[src/rtl/usr_pkg.sv]
// usr_pkg: shared mode and state encodings for the universal shift register
package usr_pkg;
  typedef enum logic [1:0] {ST_IDLE, ST_SHIFT, ST_DONE} state_t;
  localparam logic [2:0] MODE_SHL = 3'b000;
  localparam logic [2:0] MODE_SHR = 3'b001;
  localparam logic [2:0] MODE_ROL = 3'b010;
  localparam logic [2:0] MODE_ROR = 3'b011;
  localparam logic [2:0] MODE_ASR = 3'b100;
  function automatic logic mode_valid(input logic [2:0] m);
    return m <= MODE_ASR;
  endfunction
endpackage

[src/rtl/usr_step.sv]
// usr_step: one combinational shift/rotate step selected by mode
module usr_step
  import usr_pkg::*;
#(
  parameter int WIDTH = 8
) (
  input  logic [WIDTH-1:0] q,
  input  logic [2:0]       mode,
  input  logic             SI_L,
  input  logic             SI_R,
  output logic [WIDTH-1:0] q_next
);
  always_comb
    q_next = mode == MODE_SHL ? {q[WIDTH-2:0], SI_R} :
             mode == MODE_SHR ? {SI_L, q[WIDTH-1:1]} :
             mode == MODE_ROL ? {q[WIDTH-2:0], q[WIDTH-1]} :
             mode == MODE_ROR ? {q[0], q[WIDTH-1:1]} :
             mode == MODE_ASR ? {q[WIDTH-1], q[WIDTH-1:1]} : q;
endmodule

[src/rtl/univ_shift_reg.sv]
// univ_shift_reg: multi-step universal shift register with load, preset and done pulse
module univ_shift_reg
  import usr_pkg::*;
#(
  parameter  int               WIDTH      = 8,
  parameter  logic [WIDTH-1:0] PRESET_VAL = {WIDTH{1'b1}},
  localparam int               AMT_W      = $clog2(WIDTH) + 1
) (
  input  logic             clk,
  input  logic             CLR,
  input  logic             PR,
  input  logic [WIDTH-1:0] D,
  input  logic             load,
  input  logic             start,
  input  logic [2:0]       mode,
  input  logic [AMT_W-1:0] amt,
  input  logic             SI_L,
  input  logic             SI_R,
  output logic [WIDTH-1:0] Q,
  output logic             busy,
  output logic             done,
  output logic             SO_L,
  output logic             SO_R
);
  state_t           state, state_n;
  logic [AMT_W-1:0] cnt, cnt_n;
  logic [2:0]       op, op_n;
  logic [WIDTH-1:0] q_n, q_step;
  logic             busy_n, done_n;
  usr_step #(.WIDTH(WIDTH)) u_step (
    .q     (Q),
    .mode  (op),
    .SI_L  (SI_L),
    .SI_R  (SI_R),
    .q_next(q_step)
  );
  always_ff @(posedge clk)
    if (!CLR) begin
      state <= ST_IDLE;
      Q     <= '0;
      cnt   <= '0;
      op    <= MODE_SHL;
      busy  <= 1'b0;
      done  <= 1'b0;
    end else begin
      state <= state_n;
      Q     <= q_n;
      cnt   <= cnt_n;
      op    <= op_n;
      busy  <= busy_n;
      done  <= done_n;
    end
  always_comb begin
    state_n = state;
    q_n     = Q;
    cnt_n   = cnt;
    op_n    = op;
    if (PR) begin
      state_n = ST_IDLE;
      q_n     = PRESET_VAL;
      cnt_n   = '0;
    end else if (state == ST_IDLE) begin
      if (load) q_n = D;
      else if (start) begin
        op_n    = mode;
        cnt_n   = amt;
        state_n = (amt == '0 || !mode_valid(mode)) ? ST_DONE : ST_SHIFT;
      end
    end else if (state == ST_SHIFT) begin
      q_n     = q_step;
      cnt_n   = cnt - AMT_W'(1);
      state_n = cnt == AMT_W'(1) ? ST_DONE : ST_SHIFT;
    end else state_n = ST_IDLE;
  end
  always_comb begin
    busy_n = state_n == ST_SHIFT;
    done_n = state_n == ST_DONE;
  end
  assign SO_L = Q[WIDTH-1];
  assign SO_R = Q[0];
endmodule

[config.mk]
export PLATFORM = ihp-sg13g2
export DESIGN_NAME = univ_shift_reg
export DESIGN_NICKNAME = d
export VERILOG_FILES = /design/src/rtl/usr_pkg.sv /design/src/rtl/usr_step.sv /design/src/rtl/univ_shift_reg.sv
export SDC_FILE = /design/constraint.sdc
export NUM_CORES = 1
export LEC_CHECK = 0
export BUFFER_PORTS_ARGS = -buffer_cell sg13g2_buf_2
export CAP_MARGIN = 10
export CORE_AREA = 20 20 83 86
export DETAILED_ROUTE_END_ITERATION = 8
export DIE_AREA = 0 0 103 106
export HOLD_SLACK_MARGIN = 0.02
export MAX_ROUTING_LAYER = Metal4
export PLACE_DENSITY = 0.9
export SYNTH_ARGS = -nofsm -noshare
export SYNTH_HDL_FRONTEND = slang
export SYNTH_SLANG_ARGS = --single-unit
[constraint.sdc]
create_clock -name clk -period 1.77 [get_ports clk]
set_input_delay 0.354 -clock clk [delete_from_list [all_inputs] [get_ports clk]]
set_output_delay 0.354 -clock clk [all_outputs]
set_load 0.01 [all_outputs]
## Yosys cells after proc, flatten, opt, wreduce, memory -nomap -nowiden

Index checks and enable logic that the tools add are counted.

| word-level totals | value |
|---|---|
| register bits | 19 |
| latch bits | 0 |
| RAM bits | 0 |
| memory bits (read-only) | 0 |
| input bits | 22 |
| output and inout port bits | 12 |
| logic and storage cells | 57 |
| memories | 0 |

| operators by class | value |
|---|---|
| add/subtract/negate cells | 1 |
| multipliers | 0 |
| divide/modulo/power cells | 0 |
| $lt $le $gt $ge | 1 |
| equal/unequal tests | 11 |
| shift-type cells | 0 |
| muxes and demuxes | 20 |
| bitwise operators | 3 |
| reductions and logical operators | 14 |

Operators with widths:

| operator | count |
|---|---|
| $mux 8 | 8 |
| $mux 4 | 4 |
| $mux 2 | 7 |
| $reduce_and 3->1 | 3 |
| $mux 7 | 1 |
| $reduce_bool 7->1 | 1 |
| $eq 3x2->1 const B | 2 |
| $reduce_bool 6->1 | 1 |
| $eq 2x1->1 const B | 2 |
| $eq 4x1->1 const B | 1 |
| $logic_not 4->1 | 1 |
| $ne 2x2->1 const B | 2 |
| $reduce_and 4->1 | 1 |
| $sub 4x1->4 const B | 1 |
| $eq 3x1->1 const B | 1 |
| $eq 3x3->1 const B | 1 |
| $le 3x3->1 const B | 1 |
| $logic_not 3->1 | 1 |
| $ne 3x3->1 const B | 1 |
| $not 1->1 | 3 |
| $reduce_bool 3->1 | 1 |
| $eq 2x2->1 const B | 1 |
| $logic_not 2->1 | 1 |
| $reduce_bool 2->1 | 1 |
| 3 further kinds | 3 |

## Depth between registers and ports, before layout

Gate-level depths: netlist of the first run.

| logic depth | value |
|---|---|
| depth after elaboration | 9 |
| gate-level depth with buffers | 6 |
| mapped depth without buffers | 4 |

## Modules after synthesis

A second synthesis of the first run with hierarchy kept.

| second synthesis, totals | value |
|---|---|
| cells, all modules | 150 |
| area, all modules | 2322.3 um^2 |

By module, submodules not included:

| module | instances | cells each | area each (um^2) | sequential area each (um^2) |
|---|---|---|---|---|
| univ_shift_reg | 1 | 122 | 1788.9 | 832.8 |
| usr_step | 1 | 28 | 533.4 | 0.0 |

## Worst setup path after synthesis of the first run

Ideal clock, no wire load.

| timing path | value |
|---|---|
| path kind | input-to-reg |
| start | in load |
| end | reg op[0] |
| library setup time | 0.117 ns |
| arrival | 0.896 ns |
| required time | 1.653 ns |
| setup slack | 0.757 ns |
| cell stages on the path | 4 |
| path buffers | 0 |
| path through | nand2b_2 nor3_2 mux2_1 and2_1 |

| on the way | value |
|---|---|
| longest elaborated chain between the ends | 2 |

RTL lines:

| what | line | RTL |
|---|---|---|
| start, declared | univ_shift_reg.sv:13 | `input logic load,` |
| $not 1->1 (no line) | - |  |
| $reduce_and 4->1 (no line) | - |  |
| end signal, assigned | univ_shift_reg.sv:49 | `op <= op_n;` |
| end, declared | univ_shift_reg.sv:27 | `logic [2:0] op, op_n;` |

Every way passes these cells.
A chain may end at the register's enable or synchronous reset.

## Worst setup path after layout of the first run

| timing path | value |
|---|---|
| start | reg state[0] |
| end | reg op[2] |

| on the way | value |
|---|---|
| longest elaborated chain between the ends | 2 |

RTL lines:

| what | line | RTL |
|---|---|---|
| start, declared | univ_shift_reg.sv:25 | `state_t state, state_n;` |
| start signal, assigned | univ_shift_reg.sv:46 | `state <= state_n;` |
| $logic_not 2->1 | univ_shift_reg.sv:62 | `end else if (state == ST_IDLE) begin` |
| $reduce_and 4->1 (no line) | - |  |

Every way passes these cells.

==> results.md, run 1 <==
* Num CTS Buffers at 5
* GPL Wtd Cong at 0.676
* Final Non-Filler Cells at 186
* Int Pwr at 0.660 mW
* Slew HR at 89.3%
* Post-synthesis sequential area ratio at 41.0%
* Share of cells above drive strength 1 at 23.7%
* Pins over their slew limit at 0
* Worst flop-to-flop path endpoint: op[2]
* Worst Max-Slew Pin Slew at 0.269 ns
* Vias in the first global route at 1,126
* Die Area at 0.0109 mm2
* Setup TNS at 0 ns
* CTS root buffer: buf_2
* Gr usage total at 8.07%
* Final hold violations at 0
* CP cell instances: buf_1 > or2_2 > nor3_2 > mux2_1 > and2_1
* Max stage delay on crit path at 0.25 ns
* H-tree depth at 2
* Fmax at 835 MHz
* Status: complete, no violations
* Reg2Reg Setup Slack at 0.57 ns
* Hold Path Class: reg2reg
* Gr ovfl total at 0
* Placed insts at 178
* CTS-repair resized insts at 0
* Mapped Cells at 130
* CTS tree: built
* Routed WL per cell at 22.2 um
* Pwr Total at 0.822 mW
* Final Worst Setup Slack at 0.572 ns
* Seq pwr share at 67.4%
* WP data required at 1.85 ns
* Die Ht at 106 um
* Worst-skew pair later-pin latency at 0.19 ns
* CP endpoint: op[2]
* Initial DRC count at 91
* Final hold slack at 0.322 ns
* Largest fanout on the critical path at 8
* # clock sinks at 17
* Hold-fix buffers, CTS at 0
* RSZ-0062 raised after global routing: false
* Nets at 207
* Clock Path Buffers at 2
* Cell variety after synth at 28
* DR vias at 1,073
* Top post-synthesis cells by count: dfrbpq_1, o21ai_1, a221oi_1
* Diodes inserted at 0
* Leading area contributor after synthesis: dfrbpq_1
* MaxCap Viol Count at 0
* Post-DP Area at 0.00240 mm2
* Row Count at 16
* Global-route wire length before repair at 6820 um
* Antenna Nets Post-Route at 0
* Ranking of synthesized cells by area: dfrbpq_1, a221oi_1, mux2_1
* Crit share post-route at 67.7%
* Crit path kind: reg2reg
* Sw Ratio at 19.7%
* Post-synth top area share at 41.0%
* Util after Layout at 65.2%
* Final Setup Violations at 0
* Initial antenna violation count at 0
* Path depth of the worst reg2reg path at 5
* Die width at 103 um
* Tap cells at 0
* Post-synthesis cell area at 0.00203 mm2
* Seq cells post-synth at 17
* Most numerous cell in the Yosys netlist: dfrbpq_1
* Register clock-pin slew on the reported worst setup and hold paths at 0.06 ns
* Max-fanout violation count at 0
* Io pins at 34
* Minimum clock period at 1.20 ns
* P_leak at 91.8 nW
* Post CTS Setup Buffer Count at 0
* Worst setup SP type: flop
* Yosys warning count at 1
* Power Dens Cells at 334 mW/mm2
* Synth Flop Type: dfrbpq_1
* Initial core utilization at 53.8%
* Total core area at 0.00377 mm2
* Syn avg cell area at 15.6 um2
* IO Port Bufs at 33
* Syn-to-layout area delta at 21.1%
* Drt drc at 0
* Hpwl dp at 3400 um
* Critical R2R Launch: state[0]
* Drt via density at 5.77
* Max Clock Skew at 0.00982 ns
* Crit path capture type: flop
* Sw power at 0.162 mW
* Post-route design area at 0.00246 mm2
* Maximum vdd drop at 0.00203 V
* Critical path's slowest cell: dfrbpq_1
* Largest net degree at the start of global routing at 9
* Clk pwr share at 17.9%
* Detailed-route wire length at 4140 um
* Pre-CTS WS at 0.599 ns
* Crit path from: state[0]
* Pre-antenna DRT Iters at 4
* Data arrival, critical path at 1.27 ns
* Comb power frac at 14.7%
power groups by stage:
stage	combinational, mW	clock, mW	sequential (mW)
finish	0.121	0.147	0.555
global route	0.134	0.172	0.556
global placement	0.117	0	0.561
floorplan	0.0747	0	0.561
CTS	0.120	0.153	0.555
detailed placement	0.120	0	0.562
cell type report:
type                    instances  area (um2)
tie cells                      17         123
repair buffers                 38         336
flip-flops and latches         17         833
multi-input cells              93        1030
clock buffers                   5        45.4
inverters                      13        72.6
fillers                       210        1310
clock inverters                 3        16.3
worst min-delay path by stage:
stage | startpoint | end | depth (start not counted)
3_3_place_gp | cnt[3] | cnt[3] | 2
5_1_grt | CLR | op[1] | 2
4_1_cts | cnt[3] | cnt[3] | 2
6_report | cnt[3] | cnt[3] | 2
3_5_place_dp | cnt[3] | cnt[3] | 2
2_1_floorplan | cnt[3] | cnt[3] | 2
critical path, delay by kind of cell, from the launching register on:
family	cells	cell delay, ns
and+or+nand+nor	3	0.47
muxes	1	0.21
DFF	1	0.25
buffers and inverters	1	0.15
state kept, by name, indices dropped and copies added, names as in the netlist:
| name | count |
|---|---|
| Q | 8 |
| cnt | 4 |
| done | 1 |
| op | 3 |
| state | 1 |
placed cells by master (no fill, tap or decap), types with 2 or more instances in the layout:
cell       n
buf_2     38
dfrbpq_1  17
tiehi     17
inv_1     15
o21ai_1   15
a221oi_1  13
nand2b_1  11
mux2_1    10
nor2_1     8
a21oi_1    6
and2_1     6
or2_1      5
buf_1      5
nand3_1    3
a22oi_1    3
nor4_1     2
a21o_1     2
nor3_1     2
cells by family after synthesis:
kind of cell | count (synthesis) | share of synthesized area, %
mux | 10 | 8.93
other cells | 1 | 0.357
simple gates | 43 | 19.7
buf+inv | 19 | 7.77
compound gates | 40 | 22.2
flops | 17 | 41.0
per-layer routing:
metal	global-route usage [%]	routed length [um]	vias up
Metal3	8.99	1850	22
Metal4	0.138	103	0
Metal2	14.7	2180	478
Metal1	-	-	573
Metal5	-	0	-
Power figures use the tool's default switching activity.
==> inputs of run 2 (changes only) <==
ABC_AREA = 1   (was unset)
CORE_AREA = unset   (was 20 20 83 86)
CORE_MARGIN = 20   (was unset)
CORE_UTILIZATION = 53   (was unset)
DIE_AREA = unset   (was 0 0 103 106)
clock period = 1.22 ns   (was 1.77 ns; I/O delays follow)
==> run 2 against run 1 <==
Net effect:
- sequential power up 45%
- setup slack worse by 0.41 ns
- combinational power up 63%
==> results.md, run 2 <==
* Status: complete, no violations (unchanged)
* Post-synth top area share at 38.6% (was 41.0%)
* Antenna Nets Post-Route at 0 (unchanged)
* Max reg flops at 8 (unchanged)
* Clk pwr share at 17.8% (was 17.9%)
* WL Metal3 at 1880 um (was 1850 um)
* Critical path's slowest cell: dfrbpq_1 (unchanged)
* Minimum clock period at 1.05 ns (was 1.20 ns)
* Largest fanout on the critical path at 8 (unchanged)
* Yosys warning count at 1 (unchanged)
* Post-synthesis sequential area ratio at 38.6% (was 41.0%)
* Maximum vdd drop at 0.00359 V (was 0.00203 V)
* Crit path kind: reg2reg (unchanged)
* Routed WL per cell at 18.2 um (was 22.2 um)
* Crit path max-delay family: simple AND/OR/NAND/NOR gates (unchanged)
* Sw power at 0.264 mW (was 0.162 mW)
* Sw Ratio at 21.6% (was 19.7%)
* Initial core utilization at 56.3% (was 53.8%)
* Diodes inserted at 0 (unchanged)
* Pins over their slew limit at 0 (unchanged)
* Comb power frac at 16.1% (was 14.7%)
* Final hold violations at 0 (unchanged)
* Initial DRC count at 79 (was 91)
* Fmax at 948 MHz (was 835 MHz)
* WP data required at 1.29 ns (was 1.85 ns)
* Leading area contributor after synthesis: dfrbpq_1 (unchanged)
* Power Dens Cells at 466 mW/mm2 (was 334 mW/mm2)
* Slew HR at 89.9% (was 89.3%)
* Crit path capture type: flop (unchanged)
* Drt via density at 5.14 (was 5.77)
* IO Port Bufs at 33 (unchanged)
* Gr ovfl total at 0 (unchanged)
* Vias in the first global route at 1,214 (was 1,126)
* Mapped Cells at 178 (was 130)
* Gr usage total at 8.35% (was 8.07%)
* Row Count at 16 (unchanged)
* Detailed-route wire length at 4320 um (was 4140 um)
* Final Setup Violations at 0 (unchanged)
* Ranking of synthesized cells by area: dfrbpq_1, nor2_1, a21oi_1 (was dfrbpq_1, a221oi_1, mux2_1)
* Highest routed layer: Metal4 (unchanged)
* Max-fanout violation count at 0 (unchanged)
* Util after Layout at 68.5% (was 65.2%)
* Hold-fix buffers, CTS at 0 (unchanged)
* Final hold slack at 0.257 ns (was 0.322 ns)
* Syn avg cell area at 12.1 um2 (was 15.6 um2)
* Crit share post-route at 86.4% (was 67.7%)
* Data arrival, critical path at 1.13 ns (was 1.27 ns)
* Worst Max-Slew Pin Slew at 0.254 ns (was 0.269 ns)
* Final Non-Filler Cells at 237 (was 186)
* Seq pwr share at 66.0% (was 67.4%)
* Max Clock Skew at 0.00982 ns (about the same)
* Drt drc at 0 (unchanged)
* Int Pwr at 0.958 mW (was 0.660 mW)
* CTS root buffer: buf_2 (unchanged)
* Commonest non-fill, non-tap cell in the layout: buf_2 (unchanged)
* Most flop-heavy register: Q (unchanged)
* Io pins at 34 (unchanged)
* # clock sinks at 17 (unchanged)
* MaxCap Viol Count at 0 (unchanged)
* Most numerous cell in the Yosys netlist: inv_1 (was dfrbpq_1)
* Die Ht at 104 um (was 106 um)
* P_leak at 82.9 nW (was 91.8 nW)
* Pwr Total at 1.22 mW (was 0.822 mW)
* Register clock-pin slew on the reported worst setup and hold paths at 0.06 ns (about the same)
* Die Area at 0.0108 mm2 (was 0.0109 mm2)
* CTS tree: built (unchanged)
* Commonest cells after routing, fill and taps aside: buf_2, inv_1, nor2_1 (was buf_2, dfrbpq_1, tiehi)
* GPL Wtd Cong at 0.653 (was 0.676)
* Cell variety after synth at 21 (was 28)
* Global-route wire length before repair at 7050 um (was 6820 um)
* Nets at 258 (was 207)
* Synth Flop Type: dfrbpq_1 (unchanged)
* Tap cells at 0 (unchanged)
* Largest net degree at the start of global routing at 9 (unchanged)
* Top post-synthesis cells by count: inv_1, nor2_1, nand2_1 (was dfrbpq_1, o21ai_1, a221oi_1)
* Clock Path Buffers at 2 (unchanged)
* Seq cells post-synth at 17 (unchanged)
* Share of cells above drive strength 1 at 22.8% (was 23.7%)
* Top Registers: Q (8), cnt (4), op (3) (unchanged)
* Metal2 WL at 2300 um (was 2180 um)
* Worst-skew pair later-pin latency at 0.19 ns (about the same)
* Post-synthesis cell area at 0.00216 mm2 (was 0.00203 mm2)
* CP most frequent cell: nor2_2
* Num CTS Buffers at 5 (unchanged)
* Pre-antenna DRT Iters at 4 (unchanged)
* CP cell instances: nor2_2 > inv_1 > nor2_2 > buf_2 > a22oi_1 > nor2_1 > nor2_2 (was buf_1 > or2_2 > nor3_2 > mux2_1 > and2_1)
* H-tree depth at 2 (unchanged)
* Worst setup SP type: flop (unchanged)
* Buf+Inv Stages, Crit Path at 2 (was 1)
* Hpwl dp at 3670 um (was 3400 um)
* RSZ-0062 raised after global routing: false (unchanged)
* Total core area at 0.00383 mm2 (was 0.00377 mm2)
* Die width at 104 um (was 103 um)
* DR vias at 1,219 (was 1,073)
* Syn-to-layout area delta at 21.5% (was 21.1%)
* Max stage delay on crit path at 0.21 ns (was 0.25 ns)
* Setup TNS at 0 ns (unchanged)
* Placed insts at 228 (was 178)
* Hold Path Class: in2reg (was reg2reg)
* Metal4 routed WL at 150 um (was 103 um)
* Initial antenna violation count at 0 (unchanged)
[run 2: power by group through the flow]
stage | clock (mW) | sequential (mW) | combinational, mW
2_1_floorplan | 0 | 0.818 | 0.123
3_3_place_gp | 0 | 0.817 | 0.192
3_5_place_dp | 0 | 0.818 | 0.196
4_1_cts | 0.225 | 0.807 | 0.196
5_1_grt | 0.245 | 0.809 | 0.224
6_report | 0.218 | 0.807 | 0.197
[run 2: what timing repair did]
item                       CTS  global route
setup endpoints to repair    0             3
resized for setup            0             1
setup buffers                0             1
[run 2: cell families after synthesis]
family	Yosys count	share of synthesized area, %
xor+xnor	1	0.672
other cells	1	0.336
simple gates	83	32.0
compound gates	39	17.1
flops	17	38.6
buf+inv	37	11.3
[run 2: worst paths after layout]
path	startpoint	endpoint	slack (ns)	cells after the start
hold reg to reg	op[2]	op[2]	0.35	2
setup reg to reg	state[0]	Q[1]	0.17	7
hold / removal	CLR	Q[0]	0.26	3
setup / recovery	state[0]	Q[1]	0.17	7
[run 2: metrics by stage]
stage                     cell area, um2  worst slack (ns)
final                               2620             0.166
after detailed placement            2550            0.0919
after CTS                           2610            0.0602
after global placement              2550             0.148
after floorplan                     2280             0.140
after global routing                2620            0.0719
[run 2: per-layer routing]
| layer | track usage [%] | vias to the layer above |
|---|---|---|
| Metal1 | - | 674 |
| Metal2 | 15.7 | 513 |
| Metal3 | 9.12 | 32 |
| Metal4 | 0 | 0 |
| Metal5 | - | - |
[run 2: layout make-up]
class	count	area, um2
Clock buffer	5	45.4
Multi-Input combinational cell	123	1080
Sequential cell	17	833
Tie cell	17	123
Inverter	32	174
Fill cell	224	1210
Timing Repair Buffer	40	352
Clock inverter	3	16.3
[run 2: tightest hold or removal path: cells and delay by family]
| family | cells | cell delay, ns |
|---|---|---|
| buf+inv | 1 | 0.09 |
| simple gates | 2 | 0.08 |
==> inputs of run 3 (changes only) <==
CORE_UTILIZATION = 54   (was 53)
SYNTH_HIERARCHICAL = 1   (was unset)
==> run 3 against run 2 <==
Net effect:
- count of clock-buffer cells in the layout stayed put
- setup slack worse by 0.029 ns
- first-iteration DRC count is 29% lower
- sequential share of layout area is 0.98 points lower
- non-clock buffer count stayed put
- critical path depth is 3 higher
- power is 3.1% higher
- register-to-register slack worse by 0.03 ns
- global-route usage is 0.089 points higher
- cell count is 2.5% higher
==> results.md, run 3 <==
* Comb power frac at 17.2% (was 16.1%)
* Io pins at 34 (unchanged)
* Gr ovfl total at 0 (unchanged)
* Synth Flop Type: dfrbpq_1 (unchanged)
* Nets at 264 (was 258)
* Post-synthesis cell area at 0.00233 mm2 (was 0.00216 mm2)
* Die Ht at 106 um (was 104 um)
* P_leak at 84.9 nW (was 82.9 nW)
* Die Area at 0.0112 mm2 (was 0.0108 mm2)
* WP data required at 1.31 ns (was 1.29 ns)
* Mapped Cells at 188 (was 178)
* Initial antenna violation count at 0 (unchanged)
* Commonest cells after routing, fill and taps aside: buf_2, nand2_1, inv_1 (was buf_2, inv_1, nor2_1)
* Largest net degree at the start of global routing at 9 (unchanged)
* Crit path capture type: flop (unchanged)
* RSZ-0062 raised after global routing: false (unchanged)
* Initial DRC count at 56 (was 79)
* Util after Layout at 68.6% (was 68.5%)
* Grt Metal4 use at 0.222% (was 0%)
* Final hold slack at 0.247 ns (was 0.257 ns)
* Worst-skew pair later-pin latency at 0.20 ns (was 0.19 ns)
* Gr usage total at 8.44% (was 8.35%)
* Most numerous cell in the Yosys netlist: nand2_1 (was inv_1)
* Sw Ratio at 22.4% (was 21.6%)
* Commonest non-fill, non-tap cell in the layout: buf_2 (unchanged)
* Maximum vdd drop at 0.00519 V (was 0.00359 V)
* Status: complete, no violations (unchanged)
* Vias in the first global route at 1,287 (was 1,214)
* Seq cells post-synth at 17 (unchanged)
* Hpwl dp at 3690 um (was 3670 um)
* Worst setup SP type: flop (unchanged)
* Seq pwr share at 64.6% (was 66.0%)
* Metal2 WL at 2420 um (was 2300 um)
* Slew HR at 88.3% (was 89.9%)
* Yosys warning count at 4 (was 1)
* GPL Wtd Cong at 0.627 (was 0.653)
* Power Dens Cells at 465 mW/mm2 (was 466 mW/mm2)
* CTS-repair resized insts at 0 (unchanged)
* Num CTS Buffers at 5 (unchanged)
* Fmax at 923 MHz (was 948 MHz)
* # clock sinks at 17 (unchanged)
* Leading area contributor after synthesis: dfrbpq_1 (unchanged)
* Worst Max-Slew Pin Slew at 0.293 ns (was 0.254 ns)
* Syn-to-layout area delta at 16.0% (was 21.5%)
* Drt via density at 5.41 (was 5.14)
* Multi-input gate area at 0.00121 mm2 (was 0.00108 mm2)
* Hold path cells at 3 (unchanged)
* Max Clock Skew at 0.0115 ns (was 0.00982 ns)
* Most flop-heavy register: Q (unchanged)
* Row Count at 16 (unchanged)
* Pre-CTS WS at 0.165 ns (was 0.0919 ns)
* Cell variety after synth at 23 (was 21)
* Antenna Nets Post-Route at 0 (unchanged)
* Clk pwr share at 18.1% (was 17.8%)
* Syn avg cell area at 12.4 um2 (was 12.1 um2)
* Path depth of the worst reg2reg path at 10 (was 7)
* Tap cells at 0 (unchanged)
* Max-fanout violation count at 0 (unchanged)
* Pins over their slew limit at 0 (unchanged)
* Top Registers: Q (8), cnt (4), op (3) (unchanged)
* Routing usage on Metal3 at 9.42% (was 9.12%)
* Final Worst Setup Slack at 0.136 ns (was 0.166 ns)
* DR vias at 1,314 (was 1,219)
* Post-route design area at 0.00271 mm2 (was 0.00262 mm2)
* Minimum clock period at 1.08 ns (was 1.05 ns)
* H-tree depth at 2 (unchanged)
* Crit share post-route at 88.8% (was 86.4%)
* GRT Metal2 Usage at 15.3% (was 15.7%)
* Sw power at 0.282 mW (was 0.264 mW)
* Data arrival, critical path at 1.17 ns (was 1.13 ns)
* Share of cells above drive strength 1 at 21.4% (was 22.8%)
* Hold Path Class: in2reg (unchanged)
* Drt drc at 0 (unchanged)
* IO Port Bufs at 33 (unchanged)
* Ranking of synthesized cells by area: dfrbpq_1, nand2_1, nor2b_1 (was dfrbpq_1, nor2_1, a21oi_1)
* Register clock-pin slew on the reported worst setup and hold paths at 0.06 ns (about the same)
* MaxCap Viol Count at 0 (unchanged)
* Routed WL per cell at 18.7 um (was 18.2 um)
* Post CTS Setup Buffer Count at 0 (unchanged)
* Post-synthesis sequential area ratio at 35.7% (was 38.6%)
* Global-route wire length before repair at 7320 um (was 7050 um)
* WL Metal3 at 1960 um (was 1880 um)
* Die width at 106 um (was 104 um)
* Clock Path Buffers at 2 (unchanged)
* Int Pwr at 0.977 mW (was 0.958 mW)
* Hold-fix buffers, CTS at 0 (unchanged)
* Diodes inserted at 0 (unchanged)
* Post-DP Area at 0.00265 mm2 (was 0.00255 mm2)
* Crit path kind: reg2reg (unchanged)
* Max reg flops at 8 (unchanged)
* Largest fanout on the critical path at 7 (was 8)
* Detailed-route wire length at 4540 um (was 4320 um)
* Final Setup Violations at 0 (unchanged)
* FF/Latch Area at 833 um2 (unchanged)
* Total core area at 0.00395 mm2 (was 0.00383 mm2)
* Global route hottest layer: Metal2 (unchanged)
* Metal4 routed WL at 158 um (was 150 um)
* Pre-antenna DRT Iters at 4 (unchanged)
* Final hold violations at 0 (unchanged)
* Setup TNS at 0 ns (unchanged)
* Top post-synthesis cells by count: nand2_1, dfrbpq_1, inv_1, nor2b_1, o21ai_1 (was inv_1, nor2_1, nand2_1)
* CTS root buffer: buf_2 (unchanged)
* Fill count at 235 (was 224)
* Post-synth top area share at 35.7% (was 38.6%)
* Initial core utilization at 59.1% (was 56.3%)
* CTS tree: built (unchanged)
run 3: cell types whose count changed in the layout (fill, tap and decap cells not counted), moves of 6 or more:
cell,delta
inv_1,-15
nand2_1,+16
nand2_2,-6
nand3_1,+6
nor2_1,-16
nor2b_1,+16
nor3_1,+8
o21ai_1,+6
run 3: power by group through the flow:
stage	logic (mW)	registers, mW	clock network [mW]
2_1_floorplan	0.156	0.824	0
3_3_place_gp	0.211	0.825	0
3_5_place_dp	0.215	0.826	0
4_1_cts	0.216	0.814	0.235
5_1_grt	0.242	0.816	0.259
6_report	0.217	0.814	0.228
run 3: routing by layer:
layer	vias up	share of wire [%]
Metal1	704	-
Metal4	0	3.5
Metal3	35	43
Metal2	575	53
Metal5	-	0
run 3: stage by stage:
step	total power, mW	std cells
after floorplan	0.980	204
after global placement	1.04	235
after detailed placement	1.04	235
after CTS	1.26	243
after global routing	1.32	243
final	1.26	243
run 3: layout make-up:
class	count	share of cell area, %
flip-flops and latches	17	30.8
tie cells	17	4.56
multi-input cells	140	44.6
repair buffers	40	12.9
inverters	21	4.89
clock buffers	5	1.68
clock inverters	3	0.603
run 3: path summary, 6_finish.rpt:
check	startpoint	to	slack (ns)
worst min register to register	cnt[3]	cnt[3]	0.34
worst min-delay path	CLR	done	0.25
worst max-delay path	op[2]	Q[0]	0.14
worst max register to register	op[2]	Q[0]	0.14
run 3: cell families after synthesis:
| group | count (synthesis) | share of synthesized area, % |
|---|---|---|
| buf+inv | 30 | 12.3 |
| compound gates | 34 | 13.4 |
| flops | 17 | 35.7 |
| simple gates | 106 | 38.3 |
| other cells | 1 | 0.311 |
run 3: critical path, stage by stage, from the launching register on:
cell,delay [ns]
dfrbpq_1,0.26
inv_1,0.10
nand2_1,0.06
nand2_2,0.09
nand2_1,0.05
nand2_1,0.05
nor2_1,0.08
nor2b_2,0.04
nor2b_1,0.07
nor3_1,0.10
a21oi_1,0.07
